### config.mk
export PLATFORM = asap7
export DESIGN_NAME = uart_tx_fsm
export DESIGN_NICKNAME = d
export VERILOG_FILES = /design/src/rtl/uart_tx_fsm.sv
export SDC_FILE = /design/constraint.sdc
export NUM_CORES = 1
export LEC_CHECK = 0
export BUFFER_PORTS_ARGS = -buffer_cell BUFx2_ASAP7_75t_R
export CORE_UTILIZATION = 55
export CORNER = WC
export DETAILED_ROUTE_END_ITERATION = 10
export PLACE_DENSITY = 0.81
export SYNTH_ARGS = -nofsm -noshare
export SYNTH_HDL_FRONTEND = slang
export SYNTH_SLANG_ARGS = --single-unit
export TNS_END_PERCENT = 50
### constraint.sdc
# times in ps, capacitances in fF
create_clock -name CLK -period 790 [get_ports CLK]
set_input_delay 39.5 -clock CLK [delete_from_list [all_inputs] [get_ports CLK]]
set_output_delay 39.5 -clock CLK [all_outputs]
set_load 0.5 [all_outputs]
### src/rtl/uart_tx_fsm.sv
// UART transmitter: start bit, DATA_WIDTH data bits LSB first, optional parity, stop bit(s).
// Define UART_TX_TWO_STOP_EN to send two stop bits instead of one.
module uart_tx_fsm #(
  parameter int DATA_WIDTH  = 8,
  parameter int PRESC_WIDTH = 6
) (
  input  logic                   CLK,
  input  logic                   RST,
  input  logic [DATA_WIDTH-1:0]  P_DATA,
  input  logic                   DATA_VALID,
  input  logic                   PAR_EN,
  input  logic                   PAR_TYP,
  input  logic [PRESC_WIDTH-1:0] prescale,
  output logic                   TX_OUT,
  output logic                   busy
);

  localparam int BCW = (DATA_WIDTH > 1) ? $clog2(DATA_WIDTH) : 1;
  localparam logic [BCW-1:0] LAST_BIT = BCW'(DATA_WIDTH - 1);

  typedef enum logic [2:0] {
    S_IDLE   = 3'd0,
    S_START  = 3'd1,
    S_DATA   = 3'd2,
    S_PARITY = 3'd3,
    S_STOP   = 3'd4
  } state_t;

  state_t                  state;
  logic [PRESC_WIDTH-1:0]  edge_cnt;
  logic [BCW-1:0]          bit_cnt;
  logic [DATA_WIDTH-1:0]   data_sr;
  logic                    par_en_q;
  logic                    par_bit;
  logic [PRESC_WIDTH-1:0]  p_last;
  logic                    bit_end;
  logic                    stop_end;
  logic                    accept;

  // Prescale values below 4 clamp to 4; ">=" keeps a mid-bit prescale drop from locking up.
  assign p_last  = (prescale < PRESC_WIDTH'(4)) ? PRESC_WIDTH'(3) : prescale - PRESC_WIDTH'(1);
  assign bit_end = (edge_cnt >= p_last);

`ifdef UART_TX_TWO_STOP_EN
  logic stop_second;
  assign stop_end = bit_end && stop_second;
`else
  assign stop_end = bit_end;
`endif

  // Handshake: DATA_VALID is a one-cycle strobe with an implicit ready of
  // (IDLE) or (last cycle of the final stop bit); a strobe outside that window is dropped.
  assign accept = DATA_VALID && ((state == S_IDLE) || ((state == S_STOP) && stop_end));

  always_ff @(posedge CLK or posedge RST) begin
    if (RST) begin
      state    <= S_IDLE;
      TX_OUT   <= 1'b1;
      busy     <= 1'b0;
      edge_cnt <= '0;
      bit_cnt  <= '0;
      data_sr  <= '0;
      par_en_q <= 1'b0;
      par_bit  <= 1'b0;
`ifdef UART_TX_TWO_STOP_EN
      stop_second <= 1'b0;
`endif
    end else begin
      case (state)
        S_IDLE: begin
          TX_OUT   <= 1'b1;
          busy     <= 1'b0;
          edge_cnt <= '0;
        end
        S_START: begin
          if (bit_end) begin
            edge_cnt <= '0;
            bit_cnt  <= '0;
            state    <= S_DATA;
            TX_OUT   <= data_sr[0];
          end else begin
            edge_cnt <= edge_cnt + 1'b1;
          end
        end
        S_DATA: begin
          if (bit_end) begin
            edge_cnt <= '0;
            if (bit_cnt == LAST_BIT) begin
              if (par_en_q) begin
                state  <= S_PARITY;
                TX_OUT <= par_bit;
              end else begin
                state  <= S_STOP;
                TX_OUT <= 1'b1;
              end
            end else begin
              bit_cnt <= bit_cnt + 1'b1;
              data_sr <= data_sr >> 1;
              TX_OUT  <= data_sr[1];
            end
          end else begin
            edge_cnt <= edge_cnt + 1'b1;
          end
        end
        S_PARITY: begin
          if (bit_end) begin
            edge_cnt <= '0;
            state    <= S_STOP;
            TX_OUT   <= 1'b1;
          end else begin
            edge_cnt <= edge_cnt + 1'b1;
          end
        end
        S_STOP: begin
          TX_OUT <= 1'b1;
          if (bit_end) begin
            edge_cnt <= '0;
`ifdef UART_TX_TWO_STOP_EN
            if (!stop_second) begin
              stop_second <= 1'b1;
            end else begin
              stop_second <= 1'b0;
              state       <= S_IDLE;
              busy        <= 1'b0;
            end
`else
            state <= S_IDLE;
            busy  <= 1'b0;
`endif
          end else begin
            edge_cnt <= edge_cnt + 1'b1;
          end
        end
        default: begin
          state    <= S_IDLE;
          TX_OUT   <= 1'b1;
          busy     <= 1'b0;
          edge_cnt <= '0;
        end
      endcase

      // A new frame overrides whatever the case above chose (IDLE or end of STOP).
      if (accept) begin
        data_sr  <= P_DATA;
        par_en_q <= PAR_EN;
        par_bit  <= (^P_DATA) ^ PAR_TYP;
        state    <= S_START;
        TX_OUT   <= 1'b0;
        busy     <= 1'b1;
        edge_cnt <= '0;
`ifdef UART_TX_TWO_STOP_EN
        stop_second <= 1'b0;
`endif
      end
    end
  end

endmodule

Yosys cells after proc, flatten, opt, wreduce, memory -nomap -nowiden
Cells that the tools add are included.

Reductions and logical operators: 15. Equal/unequal tests: 16. Bitwise operators: 1. Add/subtract/negate cells: 3. Multiplexer cells: 29. Magnitude comparators: 2.

Operators by type and width (count): 8-bit two-way mux (4); 3-bit two-way mux (9); 6-bit two-way mux (4); 3-bit inequality test (second input constant) (5); 3-bit case mux with 5 select lines (1); 2-bit inequality test (second input constant) (5); 1-bit two-way mux (8); 8-bit XOR reduction (1); 6-bit by 1-bit adder with 6-bit output (second input constant) (1); 3-bit by 2-bit == test with 1-bit output (second input constant) (2); 3-bit == test (second input constant) (2); 6-bit >= comparator (1); 6-bit by 3-bit < comparator with 1-bit output (second input constant) (1); 3-bit case mux with 2 select lines (1); 3-bit AND reduction (2); 6-bit AND reduction (1); 2-bit nonzero test (3); 6-bit by 1-bit subtractor with 6-bit output (second input constant) (1); 4-bit AND reduction (1); 4-bit OR reduction (1); 3-bit by 1-bit adder with 3-bit output (second input constant) (1); 3-bit by 1-bit == test with 1-bit output (second input constant) (1); 3-bit zero test (1); 1-bit case mux with 3 select lines (1); 7 further kinds (8).

Word-level logic and storage cells: 74. Bits in registers: 24. Output and inout bits: 2.

Logic depth before layout (Yosys ltp)
Gate-level depths: netlist of the first run.

Depth after elaboration: 8. Depth in mapped cells: 11. Gate-level depth less buffers: 8.

Worst setup path after synthesis of the first run
No wires, ideal clock.

Path kind: input to register. From: in prescale[0]. To: reg state[1]. Data arrival time: 512.0 ps. Stages: 10. Setup slack: 243.4 ps. Data required time: 755.4 ps. Path through: BUFx6f > OR4x1 > OR3x1 > AND2x2 > AO32x1 > OR4x1 > BUFx6f > AOI22x1 > OR2x2 > AO211x2.

Longest elaborated chain between the ends: 8. Elaborated cells between the ends (all ways): 15. Classes of those cells: add/sub (1); order compare (2); eq/ne (6); mux (2); reduce/logical (4).

RTL lines: start, declared (RTL line 13) `input logic [PRESC_WIDTH-1:0] prescale,`; 6-bit by 1-bit subtractor with 6-bit output / 6-bit by 3-bit < comparator with 1-bit output (equally long branches) (RTL line 41) `assign p_last = (prescale < PRESC_WIDTH'(4)) ? PRESC_WIDTH'(3) : prescale - PRESC_WIDTH'(1);`; 6-bit two-way mux (*) (RTL line 41); 6-bit >= comparator (*) (RTL line 42) `assign bit_end = (edge_cnt >= p_last);`; 1-bit logical AND (RTL line 53) `assign accept = DATA_VALID && ((state == S_IDLE) || ((state == S_STOP) && stop_end));`; 1-bit logical OR (RTL line 53); 1-bit logical AND (RTL line 53); 3-bit inequality test (no line) / 2-bit inequality test (equally long branches); 6-bit AND reduction (no line); end signal, assigned (RTL line 57) `state <= S_IDLE;`; end signal, assigned (RTL line 79) `state <= S_DATA;`; end signal, assigned (RTL line 90) `state <= S_PARITY;`; end, declared (RTL line 29) `state_t state;`.

Mark *: on every way between the ends. The rest lies on a longest branch, timed or not. A chain may end at the register's enable or synchronous reset.

Final worst setup path of the first run
From: reg edge_cnt[0]. To: reg state[1].

Longest elaborated chain between the ends: 6. Elaborated cells between the ends (all ways): 12. Classes of those cells: order compare (1); eq/ne (6); mux (1); reduce/logical (4).

RTL lines: start, declared (RTL line 30) `logic [PRESC_WIDTH-1:0] edge_cnt;`; start signal, assigned (RTL line 82) `edge_cnt <= edge_cnt + 1'b1;`; start signal, assigned (RTL line 102) `edge_cnt <= edge_cnt + 1'b1;`; start signal, assigned (RTL line 111) `edge_cnt <= edge_cnt + 1'b1;`; 6-bit >= comparator (*) (RTL line 42); 1-bit logical AND (RTL line 53); 1-bit logical OR (RTL line 53); 1-bit logical AND (RTL line 53); 3-bit inequality test (no line) / 2-bit inequality test (equally long branches); 6-bit AND reduction (no line).

Marks and branches as above.

==> results of run 1 <==
==> state kept, by name, indices dropped and copies added, names as in the netlist <==
name and count:
data_sr 8, edge_cnt 6, bit_cnt 3, state 3
TX_OUT 1, busy 1, par_bit 1, par_en_q 1
==> layout make-up <==
class	count	area (um2)	area share, %
tie cells	24	1.05	3.44
inverters	22	0.962	3.16
repair buffers	28	2.04	6.70
flip-flops and latches	24	9.10	29.8
multi-input cells	137	15.5	50.8
well taps	50	1.46	4.78
clock buffers	4	0.394	1.29
==> path summary, 6_finish.rpt <==
| kind | end | cells after the start | start | slack (ps) |
|---|---|---|---|---|
| min in group asynchronous | data_sr[5]$_DFFE_PP0P_ | 3 | RST | 17 |
| worst max-delay path | state[1]$_DFFE_PP0P_ | 8 | edge_cnt[0]$_DFF_PP0_ | 183 |
| worst min-delay path | data_sr[5]$_DFFE_PP0P_ | 4 | P_DATA[5] | 9 |
| worst max register to register | state[1]$_DFFE_PP0P_ | 8 | edge_cnt[0]$_DFF_PP0_ | 183 |
| max in group asynchronous | TX_OUT$_DFFE_PP1P_ | 3 | RST | 683 |
| worst min register to register | bit_cnt[2]$_DFFE_PP0P_ | 1 | bit_cnt[2]$_DFFE_PP0P_ | 90 |
==> where the power goes <==
| part | leakage [uW] | total (uW) | internal, uW | switching [uW] |
|---|---|---|---|---|
| Combinational | 0.218 | 71.3 | 38.1 | 33.0 |
| Sequential | 0.0523 | 50.8 | 40.5 | 10.2 |
| Clock | 0.00613 | 14.8 | 6.41 | 8.35 |
| Total | 0.277 | 137 | 85.0 | 51.5 |
==> per-layer routing <==
layer | wire, um | track usage, %
M5 | 10 | 1.87
M7 | 0 | 0
M6 | 0 | 0
M2 | 174 | 17.4
M4 | 37 | 1.68
M3 | 235 | 15.7
==> synth_stat cells (all sizes together) (4+ instances only) <==
master,n
BUF,9
INV,22
AO21,11
XNOR2,7
AND4,6
AO32,5
OAI21,5
OR3,7
OR2,9
NOR2,4
OA21,9
AND2,9
AND3,16
NAND2,16
OR4,4
DFFASRHQN,24
==> through the flow <==
stage | cells | hold WS [ps]
4_1_cts | 289 | 8.96
6_report | 289 | 8.82
5_1_grt | 289 | 8.42
2_1_floorplan | 216 | 43.9
3_3_place_gp | 278 | 75.1
3_5_place_dp | 278 | 75.8
==> cells by family (layout without fill, tap and decap cells) <==
family	count (synthesis)	after routing	synth area share [%]
and+or+nand+nor	76	76	27.9
buffers and inverters	31	54	7.50
xor gates and xnor gates	10	10	6.02
AOI/OAI and AO/OA	51	51	24.2
other	1	24	0.164
DFF	24	24	34.2
==> critical path, delay by kind of cell, from the launching register on <==
kind / cells / cell delay [ps]
compound gates: 5 / 245
simple gates: 3 / 222
flops: 1 / 119
==> timing repair <==
| action | CTS | global route |
|---|---|---|
| endpoints found under the setup margin | 0 | 0 |
| hold buffers | 7 | 0 |
| hold endpoints to repair | 7 | 0 |
==> summary.txt, run 1 <==
Critical path
  – Crit. End Element: register
  – CP Class: reg2reg
  – CP max FO: 10
  – CP max-delay cell: DFFASRHQNx1
  – Startpoint Class: register
  – Data arrival, critical path: 660 ps
  – Crit-path cells: OR3x1 > OA211x2 > OAI21x1 > OA211x2 > OR4x1 > AOI22x1 > OR2x2 > AO211x2
  – Worst path required time: 843 ps
  – Slowest cell delay on critical path: 119 ps
  – CP most frequent cell: OA211x2

Clocking
  – Post-CTS setup buffers: 0
  – CTS tree: done
  – CTS Buf Count: 3
  – CTS sink count: 24
  – Root Driver: BUFx2
  – Post-CTS Resized: 0
  – Clk Latency, worst-skew pair: 73 ps
  – Clk buf depth: 2
  – Worst-path clk slew: 64 ps
  – H-tree Lvls: 1

Timing
  – Worst slew pin tran: 165 ps
  – Max-slew violation count: 0
  – Setup Viol. Count Final: 0
  – Worst setup margin: 183 ps
  – Crit path time final: 607 ps
  – Clk_skew: 7.94 ps
  – Final period util: 76.8%
  – Fmax: 1650 MHz
  – Unrepaired setup endpoints after global routing: no
  – Max transition margin: 48.6%
  – Final Hold Fails: 0
  – Final TNS setup: 0 ps

Die
  – Core area: 46.7 um2
  – Die Ht: 8.96 um
  – IO Count: 21
  – Full die area: 80.2 um2
  – Starting Density: 57.1%
  – Core Rows: 25
  – Chip width: 8.96 um

Placement
  – Post-DP HPWL: 352 um
  – Pre-CTS WS: 166 ps
  – Post-DP Area: 29.6 um2
  – Port Buffers: 20
  – Routability cong.: 0.532

Power and ir drop
  – Leakage: 0.277 uW
  – Power Total: 137 uW
  – Max IR drop VDD: 1.09 mV
  – Power per cell area: 4490 nW/um2

Finish
  – # fillers: 262
  – Fin area: 30.5 um2
  – Commonest non-fill, non-tap cell in the layout: BUFx2
  – Area Overhead vs Synth: 14.5%
  – Utilization after layout: 65.3%
  – Diodes inserted: 0
  – Total Nets Final: 259
  – Share of cells above drive strength 1: 36.0%
  – Most frequent cells in the layout: BUFx2 (31), DFFASRHQNx1 (24), TIEHIx1 (24)

Detailed routing
  – Via/cell ratio: 6.65
  – DRC errors left: 0
  – Wirelength, routed: 457 um
  – Drt pass-1 iters: 3
  – DRT antenna net count: 0
  – Initial DRC count: 35
  – Via Count: 1922
  – WL/cell: 1.58 um

Yosys
  – Largest area contributor in the netlist: DFFASRHQNx1
  – Area of the mapped netlist: 26.6 um2
  – Cells after Synth: 193
  – Yosys warning count: 1
  – Syn Area/Cell: 0.138 um2
  – Top_reg_cell synth: DFFASRHQNx1
  – Synthesized flop and latch total: 24
  – Post-synthesis cell type count: 37
  – Sequential fraction of the synthesis area: 34.2%
  – Ranking of synthesized cells by area: DFFASRHQNx1 (34%), AND3x1 (5.3%), NAND2x1 (5.3%)
  – Yosys top cell area share: 34.2%
  – Ys async rst share: 100%

GRT
  – Largest net degree at the start of global routing: 25
  – Grt total ovfl: 0
  – First-pass GRT wire length: 787 um
  – Vias in the first global route: 1810
  – GRT Overall Usage: 7.56%

Min path
  – Hold Crit Class: in2reg

Status
  – Status: completed

Job
  – Max-Cap Viols: 0
Note: power is estimated with default switching activity, not from simulation.
==> run 2, diff against run 1 <==
--- a/config.mk
+++ b/config.mk
@@ -6,7 +6,7 @@
 export NUM_CORES = 1
 export LEC_CHECK = 0
 export BUFFER_PORTS_ARGS = -buffer_cell BUFx2_ASAP7_75t_R
-export CORE_UTILIZATION = 55
+export CORE_UTILIZATION = 53
 export CORNER = WC
 export DETAILED_ROUTE_END_ITERATION = 10
 export PLACE_DENSITY = 0.81
==> constraint.sdc (replaced) <==
# times in ps, capacitances in fF
create_clock -name CLK -period 550 [get_ports CLK]
set_input_delay 27.5 -clock CLK [delete_from_list [all_inputs] [get_ports CLK]]
set_output_delay 27.5 -clock CLK [all_outputs]
set_load 0.5 [all_outputs]
==> run 2 against run 1 <==
  * Worst hold slack got worse by 8.1 ps
  * Critical endpoint is now data_sr[4]$_DFFE_PP0P_
  * Sequential share of layout area fell by 1.4 points
  * Wire length rose by 2.4%
  * Register-to-register slack got worse by 170 ps
  * Clock power rose by 20%
  * Utilization rose by 2.3 points
  * First-iteration DRC count fell by 23%
  * Maximum frequency rose by 13%
  * Critical path type unchanged
  * Final area rose by 5.1%
==> summary.txt, run 2 (synthesis gave the netlist of run 1 again) <==
Status
  – Status: completed

Critical path
  – Slowest cell delay on critical path: 113 ps
  – Startpoint Class: register
  – Data arrival, critical path: 588 ps
  – Worst path required time: 601 ps
  – R2R setup slack: 13 ps
  – Worst r2r dst: data_sr[4]$_DFFE_PP0P_
  – CP max FO: 6
  – Worst r2r src: edge_cnt[0]$_DFF_PP0_
  – Crit. End Element: register
  – Crit path launch: edge_cnt[0]$_DFF_PP0_
  – CP Class: reg2reg
  – Crit-path cells: OA21x2 > AO21x1 > OAI21x1 > OA211x2 > OR5x2 > NAND3x2 > BUFx2 > AO31x2
  – Worst reg2reg path depth: 8
  – CP max-delay cell: DFFASRHQNx1
  – Critical Path End: data_sr[4]$_DFFE_PP0P_

Clocking
  – Clk buf depth: 2
  – Worst-path clk slew: 68 ps
  – Root Driver: BUFx2
  – Clk Latency, worst-skew pair: 75 ps
  – H-tree Lvls: 1
  – CTS Buf Count: 3
  – CTS tree: done
  – CTS sink count: 24

Power and ir drop
  – Power per cell area: 6230 nW/um2
  – Max IR drop VDD: 1.42 mV
  – Leakage: 0.300 uW

Die
  – Core Rows: 25
  – Core area: 47.4 um2
  – Chip width: 9.09 um
  – IO Count: 21
  – Die Ht: 9.09 um
  – Full die area: 82.6 um2
  – Starting Density: 56.2%

Min path
  – Hold Crit Class: in2reg
  – Hold Crit Depth: 4
  – Hold Startpoint: P_DATA[3]

Timing
  – Max transition margin: 39.8%
  – Crit path time final: 537 ps
  – Max-slew violation count: 0
  – Worst slew pin tran: 193 ps
  – Final TNS setup: 0 ps
  – Fmax: 1860 MHz
  – Clk_skew: 8.48 ps
  – Setup Viol. Count Final: 0
  – Final Hold Fails: 0
  – Final period util: 97.6%

GRT
  – Grt total ovfl: 0
  – GRT Overall Usage: 7.49%
  – First-pass GRT wire length: 783 um
  – Vias in the first global route: 1847
  – Largest net degree at the start of global routing: 15

Finish
  – Area of the multi-input gates: 15.5 um2
  – Reg with most FFs: data_sr
  – Most frequent cells in the layout: BUFx2 (53), DFFASRHQNx1 (24), TIEHIx1 (24)
  – Diodes inserted: 0
  – Share of cells above drive strength 1: 42.5%
  – Max reg flops: 8
  – Area Overhead vs Synth: 20.3%
  – Top flop regs: data_sr x8, edge_cnt x6
  – Utilization after layout: 67.6%
  – Total Nets Final: 281
  – Commonest non-fill, non-tap cell in the layout: BUFx2
  – # fillers: 275
  – Sequential Area: 9.10 um2

Detailed routing
  – Initial DRC count: 27
  – Drt pass-1 iters: 3
  – Via Count: 2001
  – DRC errors left: 0
  – Wirelength, routed: 468 um
  – DRT antenna net count: 0
  – Via/cell ratio: 6.43
  – WL/cell: 1.50 um

Job
  – Max-Cap Viols: 0

Placement
  – Post-DP HPWL: 368 um
  – Routability cong.: 0.540
  – Port Buffers: 20
==> run 2: per-stage QoR <==
| stage | setup WS [ps] | instance area (um2) | hold WS (ps) | std cells | power, uW |
|---|---|---|---|---|---|
| finish | 13.4 | 32.0 | 0.749 | 311 | 199 |
| global route | -0.224 | 32.0 | 0.127 | 311 | 207 |
| CTS | 1.14 | 31.9 | 1.61 | 309 | 198 |
| detailed placement | 1.78 | 30.7 | 65.3 | 293 | 180 |
| global placement | 11.1 | 30.7 | 64.3 | 293 | 179 |
| floorplan | 15.4 | 27.6 | 31.9 | 216 | 165 |
==> run 2: layout make-up <==
type,count,share of cell area (%)
Multi-Input combinational cell,137,48.5
Clock inverter,1,0.228
Timing Repair Buffer,50,11.4
Tie cell,24,3.28
Tap cell,50,4.55
Sequential cell,24,28.4
Clock buffer,3,0.683
Inverter,22,3.00
==> run 2: layer usage <==
metal / vias to the layer above / GRT usage, % / wire length, um
M2: 1090 / 16.3 / 173
M7: - / 0 / 0
M1: 789 / - / -
M5: 0 / 2.38 / 14
M6: 0 / 0 / 0
M3: 102 / 16.1 / 244
M4: 20 / 1.40 / 35
==> run 2: report_power, final <==
group	total (uW)	internal, uW	leakage (uW)	switching (uW)
registers	71.1	58.2	0.0523	12.9
clock network	17.8	5.10	0.00389	12.7
logic	111	60.2	0.244	50.1
total	199	123	0.300	75.7
==> run 2: worst max-delay path, delay by kind of cell, from the launching register on <==
family / cells / cell delay [ps]
buffers and inverters: 1 / 58
flip-flops: 1 / 113
AND/OR/NAND/NOR: 2 / 146
AO/OA/AOI/OAI: 5 / 196
==> run 2: repair_timing <==
item,CTS,global route
setup buffers,0,2
hold buffers,12,0
endpoints found under the setup margin,1,14
resized for setup,1,2
hold endpoints to repair,20,0
==> run 2: how the worst min path moves through the flow <==
stage	endpoint	slack, ps
2_1_floorplan	data_sr[5]$_DFFE_PP0P_	32
3_3_place_gp	data_sr[5]$_DFFE_PP0P_	64
5_1_grt	data_sr[3]$_DFFE_PP0P_	0.1
6_report	data_sr[3]$_DFFE_PP0P_	0.7
4_1_cts	data_sr[3]$_DFFE_PP0P_	2
3_5_place_dp	data_sr[5]$_DFFE_PP0P_	65
==> run 3, diff against run 2 <==
--- a/config.mk
+++ b/config.mk
@@ -10,6 +10,7 @@
 export CORNER = WC
 export DETAILED_ROUTE_END_ITERATION = 10
 export PLACE_DENSITY = 0.81
+export SLEW_MARGIN = 20
 export SYNTH_ARGS = -nofsm -noshare
 export SYNTH_HDL_FRONTEND = slang
 export SYNTH_SLANG_ARGS = --single-unit
==> constraint.sdc (replaced) <==
# times in ps, capacitances in fF
create_clock -name CLK -period 453 [get_ports CLK]
set_input_delay 22.65 -clock CLK [delete_from_list [all_inputs] [get_ports CLK]]
set_output_delay 22.65 -clock CLK [all_outputs]
set_load 0.5 [all_outputs]
==> run 3 against run 2 <==
  * The flow now finishes with violations (negative setup slack)
  * Worst hold slack better by 5.3 ps
  * Via count up 8.4%
  * Total power up 29%
  * Highest routed layer unchanged
  * Largest power group unchanged
  * Sequential power up 19%
  * Clock power up 24%
  * Worst setup slack worse by 80 ps
  * Clock skew down 0.71 ps
==> summary.txt, run 3 (synthesis gave the netlist of run 1 again) <==
Finish
  – Utilization after layout: 72.4%
  – Diodes inserted: 0
  – Commonest non-fill, non-tap cell in the layout: BUFx2
  – # fillers: 230
  – Max reg flops: 8
  – Most frequent cells in the layout: BUFx2 (70), DFFASRHQNx1 (24), TIEHIx1 (24)
  – Area Overhead vs Synth: 28.9%
  – Reg with most FFs: data_sr
  – Share of cells above drive strength 1: 48.8%
  – Total Nets Final: 307
  – Top flop regs: data_sr x8, edge_cnt x6

Critical path
  – CP max-delay cell: DFFASRHQNx1
  – Crit-path cells: OR3x1 > OA211x2 > OAI21x1 > OA211x2 > OR4x1 > BUFx6f > AO21x2 > AND3x1 > AO31x2
  – CP Class: reg2reg
  – Crit. End Element: register
  – Startpoint Class: register
  – CP most frequent cell: OA211x2
  – CP delay by family, top: compound AO/OA/AOI/OAI gates
  – Worst path required time: 505 ps
  – CP max FO: 9
  – Slowest cell delay on critical path: 114 ps
  – Buf/Inv on CP: 1
  – Data arrival, critical path: 572 ps

Timing
  – Clk_skew: 7.77 ps
  – Final TNS setup: -1094 ps
  – Crit path time final: 520 ps
  – Fmax: 1920 MHz
  – Final period util: 115%
  – Worst slew pin tran: 130 ps
  – Final Hold Fails: 0
  – Setup Viol. Count Final: 24
  – Worst setup margin: -67.1 ps
  – Unrepaired setup endpoints after global routing: yes
  – Max-slew violation count: 0
  – Max transition margin: 59.5%

Clocking
  – Clk buf depth: 2
  – Worst-path clk slew: 68 ps
  – CTS sink count: 24
  – Root Driver: BUFx2
  – CTS Buf Count: 3
  – Clk Latency, worst-skew pair: 76 ps
  – CTS tree: done
  – H-tree Lvls: 1

Die
  – IO Count: 21
  – Chip width: 9.09 um
  – Die Ht: 9.09 um
  – Core Rows: 25
  – Core area: 47.4 um2
  – Starting Density: 56.2%
  – Full die area: 82.6 um2

GRT
  – GRT Overall Usage: 8.54%
  – Vias in the first global route: 2094
  – Largest net degree at the start of global routing: 16
  – First-pass GRT wire length: 886 um
  – Grt total ovfl: 0

Detailed routing
  – Via/cell ratio: 6.44
  – Drt pass-1 iters: 4
  – DRT antenna net count: 0
  – Via Count: 2169
  – Wirelength, routed: 538 um
  – Routed wl M4: 59 um
  – M3 wire len: 286 um
  – DRC errors left: 0
  – WL/cell: 1.60 um
  – Wl on M2: 175 um
  – Initial DRC count: 61

Power and ir drop
  – Max IR drop VDD: 1.77 mV
  – Power per cell area: 7470 nW/um2
  – Leakage: 0.351 uW

Placement
  – Routability cong.: 0.531
  – Pre-CTS WS: -65.3 ps
  – Port Buffers: 20
  – Post-DP HPWL: 402 um

Job
  – Max-Cap Viols: 0

Min path
  – Hold Crit Class: in2reg

Status
  – Status: finished, violations left
  – Failing checks: negative setup slack
run 3: cell count changes in the layout (fill, tap and decap cells not counted), sizes merged:
cell / change
BUF: +26
run 3: power breakdown:
part | total, uW | internal [uW] | switching [uW] | leakage, uW
clock network | 22.0 | 6.20 | 15.8 | 0.00389
logic | 150 | 81.3 | 68.1 | 0.295
registers | 84.6 | 70.7 | 13.9 | 0.0523
run 3: metal layers:
metal / vias up / track usage [%] / part of all wire, %
M4: 20 / 1.55 / 11
M2: 1147 / 17.9 / 33
M7: - / 0 / 0
M5: 0 / 2.38 / 3.2
M6: 0 / 0 / 0
M1: 841 / - / -
M3: 161 / 19.2 / 53
run 3: tightest hold or removal path, delay by kind of cell:
family	cells	cell delay (ps)
AO/OA/AOI/OAI	1	20
buffers and inverters	2	53
AND/OR/NAND/NOR	1	23
run 3: worst paths after layout:
check	start	slack, ps	to	cells after the start
setup reg to reg	edge_cnt[0]$_DFF_PP0_	-67	data_sr[4]$_DFFE_PP0P_	9
hold / removal	P_DATA[6]	6	data_sr[6]$_DFFE_PP0P_	4
hold reg to reg	bit_cnt[2]$_DFFE_PP0P_	89	bit_cnt[2]$_DFFE_PP0P_	1
min in group asynchronous	RST	19	bit_cnt[1]$_DFFE_PP0P_	4
setup / recovery	edge_cnt[0]$_DFF_PP0_	-67	data_sr[4]$_DFFE_PP0P_	9
max in group asynchronous	RST	301	edge_cnt[4]$_DFF_PP0_	5
run 3: layout make-up:
| type | count | area (um2) | share of cell area [%] |
|---|---|---|---|
| clock buffers | 3 | 0.219 | 0.637 |
| flip-flops and latches | 24 | 9.10 | 26.5 |
| multi-input cells | 137 | 15.7 | 45.7 |
| tie cells | 24 | 1.05 | 3.06 |
| repair buffers | 76 | 5.79 | 16.9 |
| well taps | 50 | 1.46 | 4.25 |
| clock inverters | 1 | 0.0729 | 0.212 |
| inverters | 22 | 0.962 | 2.80 |
run 3: repair_timing:
| item | 4_1_cts | 5_1_grt |
|---|---|---|
| hold endpoints to repair | 18 | 0 |
| hold buffers | 15 | 0 |
| gates resized for setup | 3 | 7 |
| setup buffers | 4 | 4 |
| pin swaps | 4 | 8 |
| endpoints found under the setup margin | 24 | 24 |
| cloned | 0 | 0 |
run 3: metrics by stage:
stage | hold slack [ps] | std cells | power [uW] | instance area, um2
final | 6.04 | 337 | 256 | 34.3
after detailed placement | 60.7 | 310 | 226 | 32.1
after floorplan | 27.1 | 216 | 200 | 27.8
after CTS | 5.33 | 333 | 251 | 33.8
after global routing | 4.98 | 337 | 265 | 34.3
after global placement | 61.6 | 310 | 224 | 32.1
